File: config.mk
export PLATFORM = ihp-sg13g2
export DESIGN_NAME = bit_serializer_flat
export DESIGN_NICKNAME = d
export VERILOG_FILES = /design/src/rtl/bit_serializer_if.sv /design/src/rtl/bit_serializer.sv /design/src/flat_wrapper.sv
export SDC_FILE = /design/constraint.sdc
export NUM_CORES = 1
export LEC_CHECK = 0
export BUFFER_PORTS_ARGS = -buffer_cell sg13g2_buf_2
export CELL_PAD_IN_SITES_DETAIL_PLACEMENT = 0
export CELL_PAD_IN_SITES_GLOBAL_PLACEMENT = 1
export CORE_ASPECT_RATIO = 0.8
export CORE_UTILIZATION = 45
export DETAILED_ROUTE_END_ITERATION = 8
export GPL_TIMING_DRIVEN = 1
export PLACE_DENSITY = 0.75
export SLEW_MARGIN = 10
export SYNTH_ARGS = -nofsm -noshare
export SYNTH_HDL_FRONTEND = slang
export SYNTH_SLANG_ARGS = --single-unit
File: constraint.sdc
create_clock -name clock -period 1.67 [get_ports clock]
set_clock_uncertainty 0.05 [all_clocks]
set_input_delay 0 -clock clock [delete_from_list [all_inputs] [get_ports clock]]
set_output_delay 0 -clock clock [all_outputs]
set_load 0.02 [all_outputs]
File: src/rtl/bit_serializer_if.sv
// ---------------------------------------------------------------------------
// bit_serializer_if
//   Groups the byte-side handshake and the serial-side strobe signals of the
//   bit serializer into one bundle.
//
//   Signals:
//     data_in   [WIDTH]  parallel word offered by the source
//     valid_in           data_in is valid
//     ready_out          serializer can accept a word this edge
//     status_in          deserializer ready flag (asynchronous to clock)
//     data_out           serial bit towards the deserializer
//     write_out          bit strobe towards the deserializer
//     busy_out           serializer is working on a word
//
//   Modports:
//     master : byte source / deserializer side (drives data_in, valid_in, status_in)
//     slave  : the serializer itself
// ---------------------------------------------------------------------------
`timescale 1ns/1ps

interface bit_serializer_if #(
  parameter int WIDTH = 8
);
  logic [WIDTH-1:0] data_in;
  logic             valid_in;
  logic             ready_out;
  logic             status_in;
  logic             data_out;
  logic             write_out;
  logic             busy_out;

  modport master (
    output data_in, valid_in, status_in,
    input  ready_out, data_out, write_out, busy_out
  );

  modport slave (
    input  data_in, valid_in, status_in,
    output ready_out, data_out, write_out, busy_out
  );
endinterface

File: src/rtl/bit_serializer.sv
// ---------------------------------------------------------------------------
// bit_serializer
//   Accepts parallel words over a valid/ready handshake and emits them
//   MSB-first as a strobed serial stream (data_out + write_out pulses) for a
//   downstream deserializer. A new word is only started while the
//   deserializer's status flag (synchronized into this clock domain) is high.
//
//   Per bit: data_out set up for SETUP_CYCLES, write_out high for
//   HIGH_CYCLES, then low for LOW_CYCLES. After the last bit the line idles
//   for GAP_CYCLES before another word may be accepted.
//
//   Configuration macro:
//     SER_PARITY_EN  when defined, an even-parity bit (^data) follows the LSB
//                    with identical timing (WIDTH+1 bits per word).
//
//   Ports:
//     clock  in  single clock, rising edge
//     reset  in  asynchronous, active-low (0 = reset)
//     bus    bit_serializer_if.slave (data_in, valid_in, ready_out,
//            status_in, data_out, write_out, busy_out)
// ---------------------------------------------------------------------------
`timescale 1ns/1ps

module bit_serializer #(
  parameter int WIDTH        = 8,
  parameter int SETUP_CYCLES = 2,
  parameter int HIGH_CYCLES  = 10,
  parameter int LOW_CYCLES   = 10,
  parameter int GAP_CYCLES   = 300
) (
  input logic            clock,
  input logic            reset,
  bit_serializer_if.slave bus
);

`ifdef SER_PARITY_EN
  localparam int NBITS = WIDTH + 1;
`else
  localparam int NBITS = WIDTH;
`endif

  localparam int MAX_SH  = (SETUP_CYCLES > HIGH_CYCLES) ? SETUP_CYCLES : HIGH_CYCLES;
  localparam int MAX_LG  = (LOW_CYCLES > GAP_CYCLES) ? LOW_CYCLES : GAP_CYCLES;
  localparam int MAX_CYC = (MAX_SH > MAX_LG) ? MAX_SH : MAX_LG;
  localparam int CW      = (MAX_CYC > 1) ? $clog2(MAX_CYC + 1) : 1;
  localparam int BW      = $clog2(NBITS + 1);

  localparam logic [CW-1:0] SETUP_LAST = CW'(SETUP_CYCLES - 1);
  localparam logic [CW-1:0] HIGH_LAST  = CW'(HIGH_CYCLES - 1);
  localparam logic [CW-1:0] LOW_LAST   = CW'(LOW_CYCLES - 1);
  localparam logic [CW-1:0] GAP_LAST   = CW'(GAP_CYCLES - 1);
  localparam logic [BW-1:0] BIT_LAST   = BW'(NBITS - 1);

  typedef enum logic [2:0] {
    IDLE,
    SETUP,
    HIGH,
    LOW,
    GAP
  } state_t;

  state_t           state;
  logic [NBITS-1:0] shreg;
  logic [NBITS-1:0] shifted;
  logic [NBITS-1:0] load_word;
  logic [BW-1:0]    bit_cnt;
  logic [CW-1:0]    cyc_cnt;
  logic [1:0]       status_sync;
  logic             status_s;
  logic             ser_bit;
  logic             strobe;
  logic             ready;
  logic             accept;

  // Two-flop synchronizer: status_in comes from the deserializer's clock domain.
  always_ff @(posedge clock or negedge reset) begin
    if (!reset) begin
      status_sync <= 2'b00;
    end else begin
      status_sync <= {status_sync[0], bus.status_in};
    end
  end

  assign status_s = status_sync[1];

  // The parity bit rides at the bottom of the shift register so it leaves last.
`ifdef SER_PARITY_EN
  assign load_word = {bus.data_in, ^bus.data_in};
`else
  assign load_word = bus.data_in;
`endif

  assign shifted = shreg << 1;
  assign ready   = (state == IDLE) && status_s;
  assign accept  = bus.valid_in && ready;

  // data_out and write_out are registered and updated on the same edge as the
  // state change, so each phase boundary is exact to the edge.
  always_ff @(posedge clock or negedge reset) begin
    if (!reset) begin
      state   <= IDLE;
      shreg   <= '0;
      bit_cnt <= '0;
      cyc_cnt <= '0;
      ser_bit <= 1'b0;
      strobe  <= 1'b0;
    end else begin
      case (state)
        IDLE: begin
          if (accept) begin
            shreg   <= load_word;
            ser_bit <= load_word[NBITS-1];
            bit_cnt <= '0;
            cyc_cnt <= '0;
            state   <= SETUP;
          end
        end

        SETUP: begin
          if (cyc_cnt == SETUP_LAST) begin
            cyc_cnt <= '0;
            strobe  <= 1'b1;
            state   <= HIGH;
          end else begin
            cyc_cnt <= cyc_cnt + 1'b1;
          end
        end

        HIGH: begin
          if (cyc_cnt == HIGH_LAST) begin
            cyc_cnt <= '0;
            strobe  <= 1'b0;
            state   <= LOW;
          end else begin
            cyc_cnt <= cyc_cnt + 1'b1;
          end
        end

        LOW: begin
          if (cyc_cnt == LOW_LAST) begin
            cyc_cnt <= '0;
            shreg   <= shifted;
            bit_cnt <= bit_cnt + 1'b1;
            if (bit_cnt == BIT_LAST) begin
              ser_bit <= 1'b0;
              state   <= GAP;
            end else begin
              ser_bit <= shifted[NBITS-1];
              state   <= SETUP;
            end
          end else begin
            cyc_cnt <= cyc_cnt + 1'b1;
          end
        end

        GAP: begin
          if (cyc_cnt == GAP_LAST) begin
            cyc_cnt <= '0;
            state   <= IDLE;
          end else begin
            cyc_cnt <= cyc_cnt + 1'b1;
          end
        end

        default: begin
          cyc_cnt <= '0;
          ser_bit <= 1'b0;
          strobe  <= 1'b0;
          state   <= IDLE;
        end
      endcase
    end
  end

  assign bus.ready_out = ready;
  assign bus.busy_out  = (state != IDLE);
  assign bus.data_out  = ser_bit;
  assign bus.write_out = strobe;

endmodule

File: src/flat_wrapper.sv
// flat-port wrapper written by rule: the top's interface ports become plain ports
module bit_serializer_flat 
#(
  parameter int WIDTH        = 8,
  parameter int SETUP_CYCLES = 2,
  parameter int HIGH_CYCLES  = 10,
  parameter int LOW_CYCLES   = 10,
  parameter int GAP_CYCLES   = 300
)
  (clock, reset, bus_data_in, bus_valid_in, bus_status_in, bus_ready_out, bus_data_out, bus_write_out, bus_busy_out);
  bit_serializer_if #(.WIDTH(WIDTH)) bus_i ();
  input logic clock;
  input logic reset;
  input wire logic [$bits(bus_i.data_in)-1:0] bus_data_in;
  input wire logic [$bits(bus_i.valid_in)-1:0] bus_valid_in;
  input wire logic [$bits(bus_i.status_in)-1:0] bus_status_in;
  output wire logic [$bits(bus_i.ready_out)-1:0] bus_ready_out;
  output wire logic [$bits(bus_i.data_out)-1:0] bus_data_out;
  output wire logic [$bits(bus_i.write_out)-1:0] bus_write_out;
  output wire logic [$bits(bus_i.busy_out)-1:0] bus_busy_out;
  assign bus_i.data_in = bus_data_in;
  assign bus_i.valid_in = bus_valid_in;
  assign bus_i.status_in = bus_status_in;
  assign bus_ready_out = bus_i.ready_out;
  assign bus_data_out = bus_i.data_out;
  assign bus_write_out = bus_i.write_out;
  assign bus_busy_out = bus_i.busy_out;
  bit_serializer #(.WIDTH(WIDTH), .SETUP_CYCLES(SETUP_CYCLES), .HIGH_CYCLES(HIGH_CYCLES), .LOW_CYCLES(LOW_CYCLES), .GAP_CYCLES(GAP_CYCLES)) u_core (.clock(clock), .reset(reset), .bus(bus_i));
endmodule
==> results of run 1 <==
[through the flow]
stage,util [%],setup slack [ns],instances,power (uW)
after floorplan,-,0.507,165,1850
after global placement,50.4,0.417,182,1970
after detailed placement,50.4,0.370,182,1990
after CTS,54.5,0.341,197,2250
after global routing,54.5,0.182,197,2390
final,54.5,0.348,197,2230
[placed cells by master (no fill, tap or decap), types with 4 or more instances in the layout]
cell and instances:
nor2_1 16, nor2b_1 4, xor2_1 4, inv_1 7, a21o_1 4, dfrbpq_1 27, o21ai_1 24, buf_2 15
buf_1 9, buf_4 5, dlygate4sd3_1 9, nand2_1 16, nand3_1 8, and2_1 11, a21oi_1 10
[power breakdown]
part	switching (uW)	internal (uW)
Sequential	130	1180
Clock	130	112
Combinational	385	292
[Yosys cell counts]
cell type	n
nor3_2	1
or2_1	1
nand3b_1	1
a21oi_1	10
nand3_1	8
inv_1	6
a22oi_1	3
or4_1	1
a21oi_2	1
nor2_2	1
dfrbpq_1	27
buf_4	3
nand2b_1	3
xnor2_1	2
buf_2	1
and4_2	2
or3_1	1
nor2_1	16
nor3_1	2
buf_1	1
o21ai_1	24
a221oi_1	1
nor2b_1	4
a21o_1	4
nor4_1	1
and4_1	1
xor2_1	4
nand2_1	16
and3_1	2
nand4_1	3
nor4_2	1
and2_1	11
buf_8	2
[routing by layer]
layer,vias up,wire length [um],track usage (%)
Metal5,-,0,0
Metal2,518,2270,12.8
Metal3,11,2150,9.32
Metal1,660,-,-
Metal4,0,47,0
[registers in the layout, summed over array words and instances (netlist names)]
register / count
u_core.cyc_cnt: 9
u_core.shreg: 7
u_core.bit_cnt: 4
u_core.state: 3
u_core.status_sync: 2
u_core.bus.data_out: 1
u_core.bus.write_out: 1
[path summary, 6_finish.rpt]
kind                                        from                     to  slack [ns]  cells past startpoint
setup / recovery               u_core.cyc_cnt[4]        u_core.shreg[4]        0.35                      5
hold / removal                    bus_data_in[7]    u_core.bus.data_out        0.04                      4
setup reg to reg               u_core.cyc_cnt[4]        u_core.shreg[4]        0.35                      5
hold reg to reg            u_core.status_sync[0]  u_core.status_sync[1]        0.16                      0
max in group asynchronous                  reset      u_core.cyc_cnt[2]        0.69                      4
min in group asynchronous                  reset        u_core.shreg[3]        0.34                      2
[what timing repair did]
| action | CTS | global route |
|---|---|---|
| endpoints found under the hold margin | 12 | 0 |
| resized for setup | 0 | 0 |
| hold buffers | 9 | 0 |
[area by class of cell]
type                       instances  area [sq um]
clock buffer                       5          72.6
fill                             325          2500
inverter                           6          32.7
clock inverter                     1          5.44
multi-input combinational        125          1210
timing repair buffer              33           348
sequential                        27          1320
[worst max-delay path, delay by kind of cell, from the launching register on]
kind / cells / cell delay (ns)
simple gates: 2 / 0.51
compound gates: 2 / 0.24
flops: 1 / 0.23
buf+inv: 1 / 0.15
[cells by family (layout without fill, tap and decap cells)]
kind of cell              Yosys count  after routing  synth area share (%)
DFF                                27             27                  49.5
and+or+nand+nor                    76             76                  26.2
buffers and inverters              13             45                  5.23
AOI/OAI and AO/OA                  43             43                  15.8
xor gates and xnor gates            6              6                  3.26
==> run metrics, run 1 <==
Req. time, crit path=1.68 ns; maximum vdd drop=0.00447 V; crit path DAT=1.33 ns; post-synth cell types=33; gp weighted congestion=0.481; die height=104 um; Sink Count=27; vias per inst=6.04; vias=1189; DRT Pass-1 Iters=4; initial DRC count=61; slew margin rel.=89.5%; Worst setup EP type=flop; post-synth top area share=49.5%; syn avg cell area=16.2 sq um; CTS tree=built; PwrDens=747 nW/um^2; num rows=17; Ports=16; fmax=757 MHz; Starting Density=48.6%; Max clock buf depth=2; Fin Hold WS=0.0425 ns; die outline area=12600 sq um; Post-CTS Setup Inserts=0; Final nets=210; max incr delay on CP=0.27 ns; CTS HTree Levels=2; input/output buffers=15; final worst path period share=79.1%; worst setup path category=reg -> reg; width of the die=121 um; area grow syn2layout=12.0%; share of cells above drive strength 1=13.2%; HP Class=in -> reg; top post-synthesis cells by area=dfrbpq_1, o21ai_1, nand2_1; post-synth top area cell=dfrbpq_1; Final Hold Vio Count=0; Tmin final=1.32 ns; unrepaired setup endpoints after global routing=no; register bit count reported by yosys=27; setup tns final=0 ns; Leak=0.167 uW; Yosys warnings=1; Mapped Cells=165; Routed Antenna Nets=0; max-fanout violation count=0; DP HPWL=3440 um; Max Cap Viol=0; Worst-Margin Slew=0.263 ns; vias in the first global route=1286; CP cell instances=nor4_2, and4_2, a21oi_2, buf_1, o21ai_1; DRC Markers=0; Detailed Route WL=4470 um; largest net degree at the start of global routing=9; first-pass GRT wire length=7640 um; CP Launch Type=flop; Crit-path slowest cell=and4_2; CTS buffer count=5; synthesized cell area=2670 sq um; area post-placement=2770 sq um; initial antenna violation count=0; GR Overflow Total=0; tap cells=0; Net Count, Synth=177; Inserted Diodes=0; Core Region=5490 sq um; GRT Total Usage=5.44%; Critical Path Fanout Max=6; run status=finished, final reports clean; routed len/inst=22.7 um; final instance area=2990 sq um; Seq/Total Area, Yosys=49.5%; Pins Over Slew Limit=0; Reg clk slew, reported paths=0.05 ns; Clk Latency, worst-skew pair=0.20 ns; Setup violations, final=0; CTS root buf=buf_4
Note: power is estimated with default switching activity, not from simulation.
==> inputs of run 2 (changes only) <==
==> constraint.sdc (replaced) <==
create_clock -name clock -period 1.37 [get_ports clock]
set_clock_uncertainty 0.05 [all_clocks]
set_input_delay 0 -clock clock [delete_from_list [all_inputs] [get_ports clock]]
set_output_delay 0 -clock clock [all_outputs]
set_load 0.02 [all_outputs]
==> run 2 against run 1 <==
Compared with the run above:
- non-clock buffer count is 7 higher
- final area up 1.8%
- die area is the same
- power up 24%
- flip-flop and latch count did not move
- maximum frequency is 5.0% higher
==> run metrics, run 2 (synthesis gave the netlist of run 1 again) <==
area grow syn2layout=14.0%; GR Overflow Total=0; initial antenna violation count=0; FF-to-FF path depth=7; gp weighted congestion=0.478; Final Hold Vio Count=0; worst setup path category=reg -> reg; Int Power=1960 uW; Reg power frac=57.7%; Req. time, crit path=1.40 ns; share of cells above drive strength 1=13.2%; Starting Density=48.6%; vias per inst=6.04; Fin Hold WS=0.0455 ns; largest registers=u_core.cyc_cnt x9, u_core.shreg x7, u_core.bit_cnt x4; commonest non-fill, non-tap cell in the layout=dfrbpq_1; most frequent cells in the layout=dfrbpq_1, o21ai_1, nor2_1, nand2_1, buf_1; DP HPWL=3420 um; vias=1232; CTS HTree Levels=2; DRC Markers=0; Biggest register=u_core.cyc_cnt; num rows=17; Worst-Margin Slew=0.233 ns; max-fanout violation count=0; Detailed Route WL=4470 um; max reg flops=9; switch share=29.0%; slew margin rel.=90.7%; Ports=16; CP Launch Type=flop; overall power=2770 uW; routed len/inst=21.9 um; PwrDens=908 nW/um^2; maximum vdd drop=0.00588 V; reg-to-reg slack, setup=0.11 ns; Inserted Diodes=0; first-pass GRT wire length=7350 um; WL Metal2=2260 um; die height=104 um; DRT Pass-1 Iters=4; Switch Pwr=803 uW; final worst path period share=91.9%; Sink Count=27; WL Metal3=2130 um; HP Class=in -> reg; die outline area=12600 sq um; Final nets=217; Reg clk slew, reported paths=0.05 ns; Core Region=5490 sq um; Comb pwr share=31.4%; Max Cap Viol=0; Pins Over Slew Limit=0; Critical Path Fanout Max=6; crit path to=u_core.state[0]; Tmin final=1.26 ns; tap cells=0; critical path startpoint=u_core.cyc_cnt[4]; capturing point of the worst reg2reg path=u_core.state[0]; input/output buffers=15; width of the die=121 um; storage element area=1320 sq um; Routed Antenna Nets=0; CTS buffer count=5; unrepaired setup endpoints after global routing=no; Clock power frac=10.9%; depth of the worst hold-timing path=4; setup tns final=0 ns; initial DRC count=54; crit path DAT=1.29 ns; reg-to-reg startpoint=u_core.cyc_cnt[4]; Clk Latency, worst-skew pair=0.19 ns; GRT Total Usage=5.19%; vias in the first global route=1271; Max clock buf depth=2; Metal4 wire len=77 um; CTS tree=built; Worst setup EP type=flop; run status=finished, final reports clean; FILL cells=308; CTS root buf=buf_4; area of the multi-input gates=1210 sq um; largest net degree at the start of global routing=9; Setup violations, final=0; fmax=794 MHz; Leak=0.168 uW
[run 2: changes by cell type in the layout (fill, tap and decap cells not counted), sizes merged]
cell  before  now
buf       29   36
[run 2: metal layers]
layer   vias to the layer above  GRT usage, %  share of wire, %
Metal5                        -             0                 0
Metal4                        0             0               1.7
Metal3                       24          9.32                48
Metal2                      536          11.6                51
Metal1                      672             -                 -
[run 2: worst min path at each step]
stage | start | end
finish | bus_data_in[7] | u_core.bus.data_out
global route | bus_data_in[7] | u_core.bus.data_out
global placement | bus_status_in | u_core.status_sync[0]
detailed placement | bus_status_in | u_core.status_sync[0]
CTS | bus_data_in[7] | u_core.bus.data_out
floorplan | bus_status_in | u_core.status_sync[0]
[run 2: cell type report]
cell class | instances | share of cell area [%]
Multi-Input combinational cell | 125 | 39.8
Inverter | 6 | 1.07
Sequential cell | 27 | 43.4
Timing Repair Buffer | 40 | 13.1
Clock buffer | 5 | 2.38
Clock inverter | 1 | 0.179
[run 2: worst max-delay path, stage by stage, from the launching register on]
cell and delay, ns:
dfrbpq_1 0.23, nor4_2 0.20, buf_1 0.14, nand4_1 0.15, buf_1 0.12, a21oi_1 0.08
and2_1 0.10, a21o_1 0.09
[run 2: power by group through the flow]
stage	sequential, uW	combinational (uW)	clock, uW
floorplan	1570	683	0
global placement	1600	821	0
detailed placement	1610	844	0
CTS	1600	862	308
global route	1630	974	341
finish	1600	869	301
[run 2: repair_timing]
action / CTS / global route
setup buffers: 0 / 1
endpoints found under the setup margin: 0 / 7
hold endpoints to repair: 11 / 0
gates resized for setup: 0 / 1
hold buffers: 9 / 0
[run 2: through the flow]
stage	util [%]	setup slack, ns	area [sq um]	instances
after global routing	55.5	0.00828	3040	204
after global placement	51.2	0.137	2810	188
after detailed placement	51.2	0.0396	2810	188
final	55.5	0.111	3040	204
after floorplan	-	0.207	2670	165
after CTS	55.3	0.0192	3030	203
==> inputs of run 3 (changes only) <==
--- a/config.mk
+++ b/config.mk
@@ -13,6 +13,7 @@
 export DETAILED_ROUTE_END_ITERATION = 8
 export GPL_TIMING_DRIVEN = 1
 export PLACE_DENSITY = 0.75
+export RECOVER_POWER = 100
 export SLEW_MARGIN = 10
 export SYNTH_ARGS = -nofsm -noshare
 export SYNTH_HDL_FRONTEND = slang
==> run 3 against run 2 <==
Compared with the run above:
- global-route usage unchanged
- highest routed layer unchanged
- critical path type unchanged
- maximum frequency decreased by 0.24%
- largest cell class unchanged
- via count decreased by 0.73%
- final area decreased by 0.36%
- sequential share of layout area increased by 0.16 points
- flip-flop and latch count unchanged
- sequential power about the same
- clock power about the same
- register-to-register slack about the same
- utilization decreased by 0.20 points
- power decreased by 0.40%
==> run metrics, run 3 (synthesis gave the netlist of run 1 again) <==
vias in the first global route=1271; input/output buffers=15; Biggest register=u_core.cyc_cnt; Pins Over Slew Limit=0; max-fanout violation count=0; Routed Antenna Nets=0; placed cell count=188; vias per inst=6.00; CP bufs+invs=2; GRT Total Usage=5.19%; fmax=793 MHz; Worst-Margin Slew=0.233 ns; Core Region=5490 sq um; Max clock buf depth=2; commonest non-fill, non-tap cell in the layout=dfrbpq_1; Req. time, crit path=1.40 ns; HP Class=in -> reg; Detailed Route WL=4470 um; GR Overflow Total=0; CP cell instances=nor4_2, buf_1, nand4_1, buf_1, a21oi_1, and2_1, a21o_1; Tmin final=1.26 ns; Setup violations, final=0; DP HPWL=3420 um; slew margin rel.=90.7%; Post-Layout Cell Count=204; share of cells above drive strength 1=10.8%; gp weighted congestion=0.478; CTS buffer count=5; most frequent cells in the layout=dfrbpq_1, o21ai_1, buf_1; PwrDens=908 nW/um^2; area grow syn2layout=13.6%; maximum vdd drop=0.00588 V; Final nets=217; Inserted Diodes=0; Final Hold Vio Count=0; DRC Markers=0; CTS tree=built; Reg clk slew, reported paths=0.05 ns; CP delay by family, top=simple AND/OR/NAND/NOR gates; die outline area=12600 sq um; Crit-path slowest cell=dfrbpq_1; Ports=16; final worst path period share=92.1%; Crit path top cell by count=buf_1; unrepaired setup endpoints after global routing=no; first-pass GRT wire length=7350 um; initial antenna violation count=0; initial DRC count=55; worst setup path category=reg -> reg; Starting Density=48.6%; Clk Latency, worst-skew pair=0.19 ns; Critical Path Fanout Max=6; largest registers=u_core.cyc_cnt x9, u_core.shreg x7, u_core.bit_cnt x4; CTS root buf=buf_4; tap cells=0; Worst setup EP type=flop; routed len/inst=21.9 um; CP Launch Type=flop; setup tns final=0 ns; max incr delay on CP=0.23 ns; DRT Pass-1 Iters=4; crit path DAT=1.30 ns; width of the die=121 um; max reg flops=9; Max Cap Viol=0; run status=finished, final reports clean; largest net degree at the start of global routing=9; Leak=0.168 uW; vias=1223; CTS HTree Levels=2; Sink Count=27; die height=104 um; num rows=17
run 3: final timing paths:
| check | from | slack, ns | to | depth (start not counted) |
|---|---|---|---|---|
| hold / removal | bus_data_in[7] | 0.05 | u_core.bus.data_out | 4 |
| setup reg to reg | u_core.cyc_cnt[4] | 0.11 | u_core.state[0] | 7 |
| max in group asynchronous | reset | 0.55 | u_core.bus.data_out | 3 |
| setup / recovery | u_core.cyc_cnt[4] | 0.11 | u_core.state[0] | 7 |
| hold reg to reg | u_core.status_sync[0] | 0.15 | u_core.status_sync[1] | 0 |
| min in group asynchronous | reset | 0.44 | u_core.cyc_cnt[8] | 2 |
run 3: area by class of cell:
class,count,area (sq um)
fillers,312,2460
flip-flops and latches,27,1320
multi-input cells,125,1210
repair buffers,40,392
clock buffers,5,72.6
inverters,6,32.7
clock inverters,1,5.44
run 3: worst reg2reg max path, stage by stage, from the launching register on:
cell and delay [ns]:
dfrbpq_1 0.23, nor4_2 0.20, buf_1 0.14, nand4_1 0.15, buf_1 0.12, a21oi_1 0.08
and2_1 0.10, a21o_1 0.09
run 3: metal layers:
metal / GRT usage (%) / wire length [um]
Metal2: 11.6 / 2260
Metal5: 0 / 0
Metal4: 0 / 71
Metal3: 9.32 / 2140
run 3: metrics by stage:
| step | hold WS [ns] | cell area (sq um) | setup slack [ns] | util [%] | total power [uW] |
|---|---|---|---|---|---|
| 2_1_floorplan | -0.0178 | 2670 | 0.207 | - | 2260 |
| 3_3_place_gp | 0.0429 | 2810 | 0.137 | 51.2 | 2430 |
| 3_5_place_dp | 0.0421 | 2810 | 0.0396 | 51.2 | 2460 |
| 4_1_cts | 0.0303 | 3030 | 0.0192 | 55.3 | 2770 |
| 5_1_grt | 0.0396 | 3030 | 0.00828 | 55.3 | 2930 |
| 6_report | 0.0455 | 3030 | 0.108 | 55.3 | 2750 |
run 3: power by group:
group,internal (uW),total [uW],switching [uW]
Clock,137,301,164
Combinational,374,858,484
Sequential,1440,1600,152
run 3: what timing repair did:
item                                    CTS  global route
hold buffers                              9             0
hold endpoints to repair                 11             0
setup buffers                             0             1
endpoints found under the setup margin    0             7
gates resized for setup                   0             1
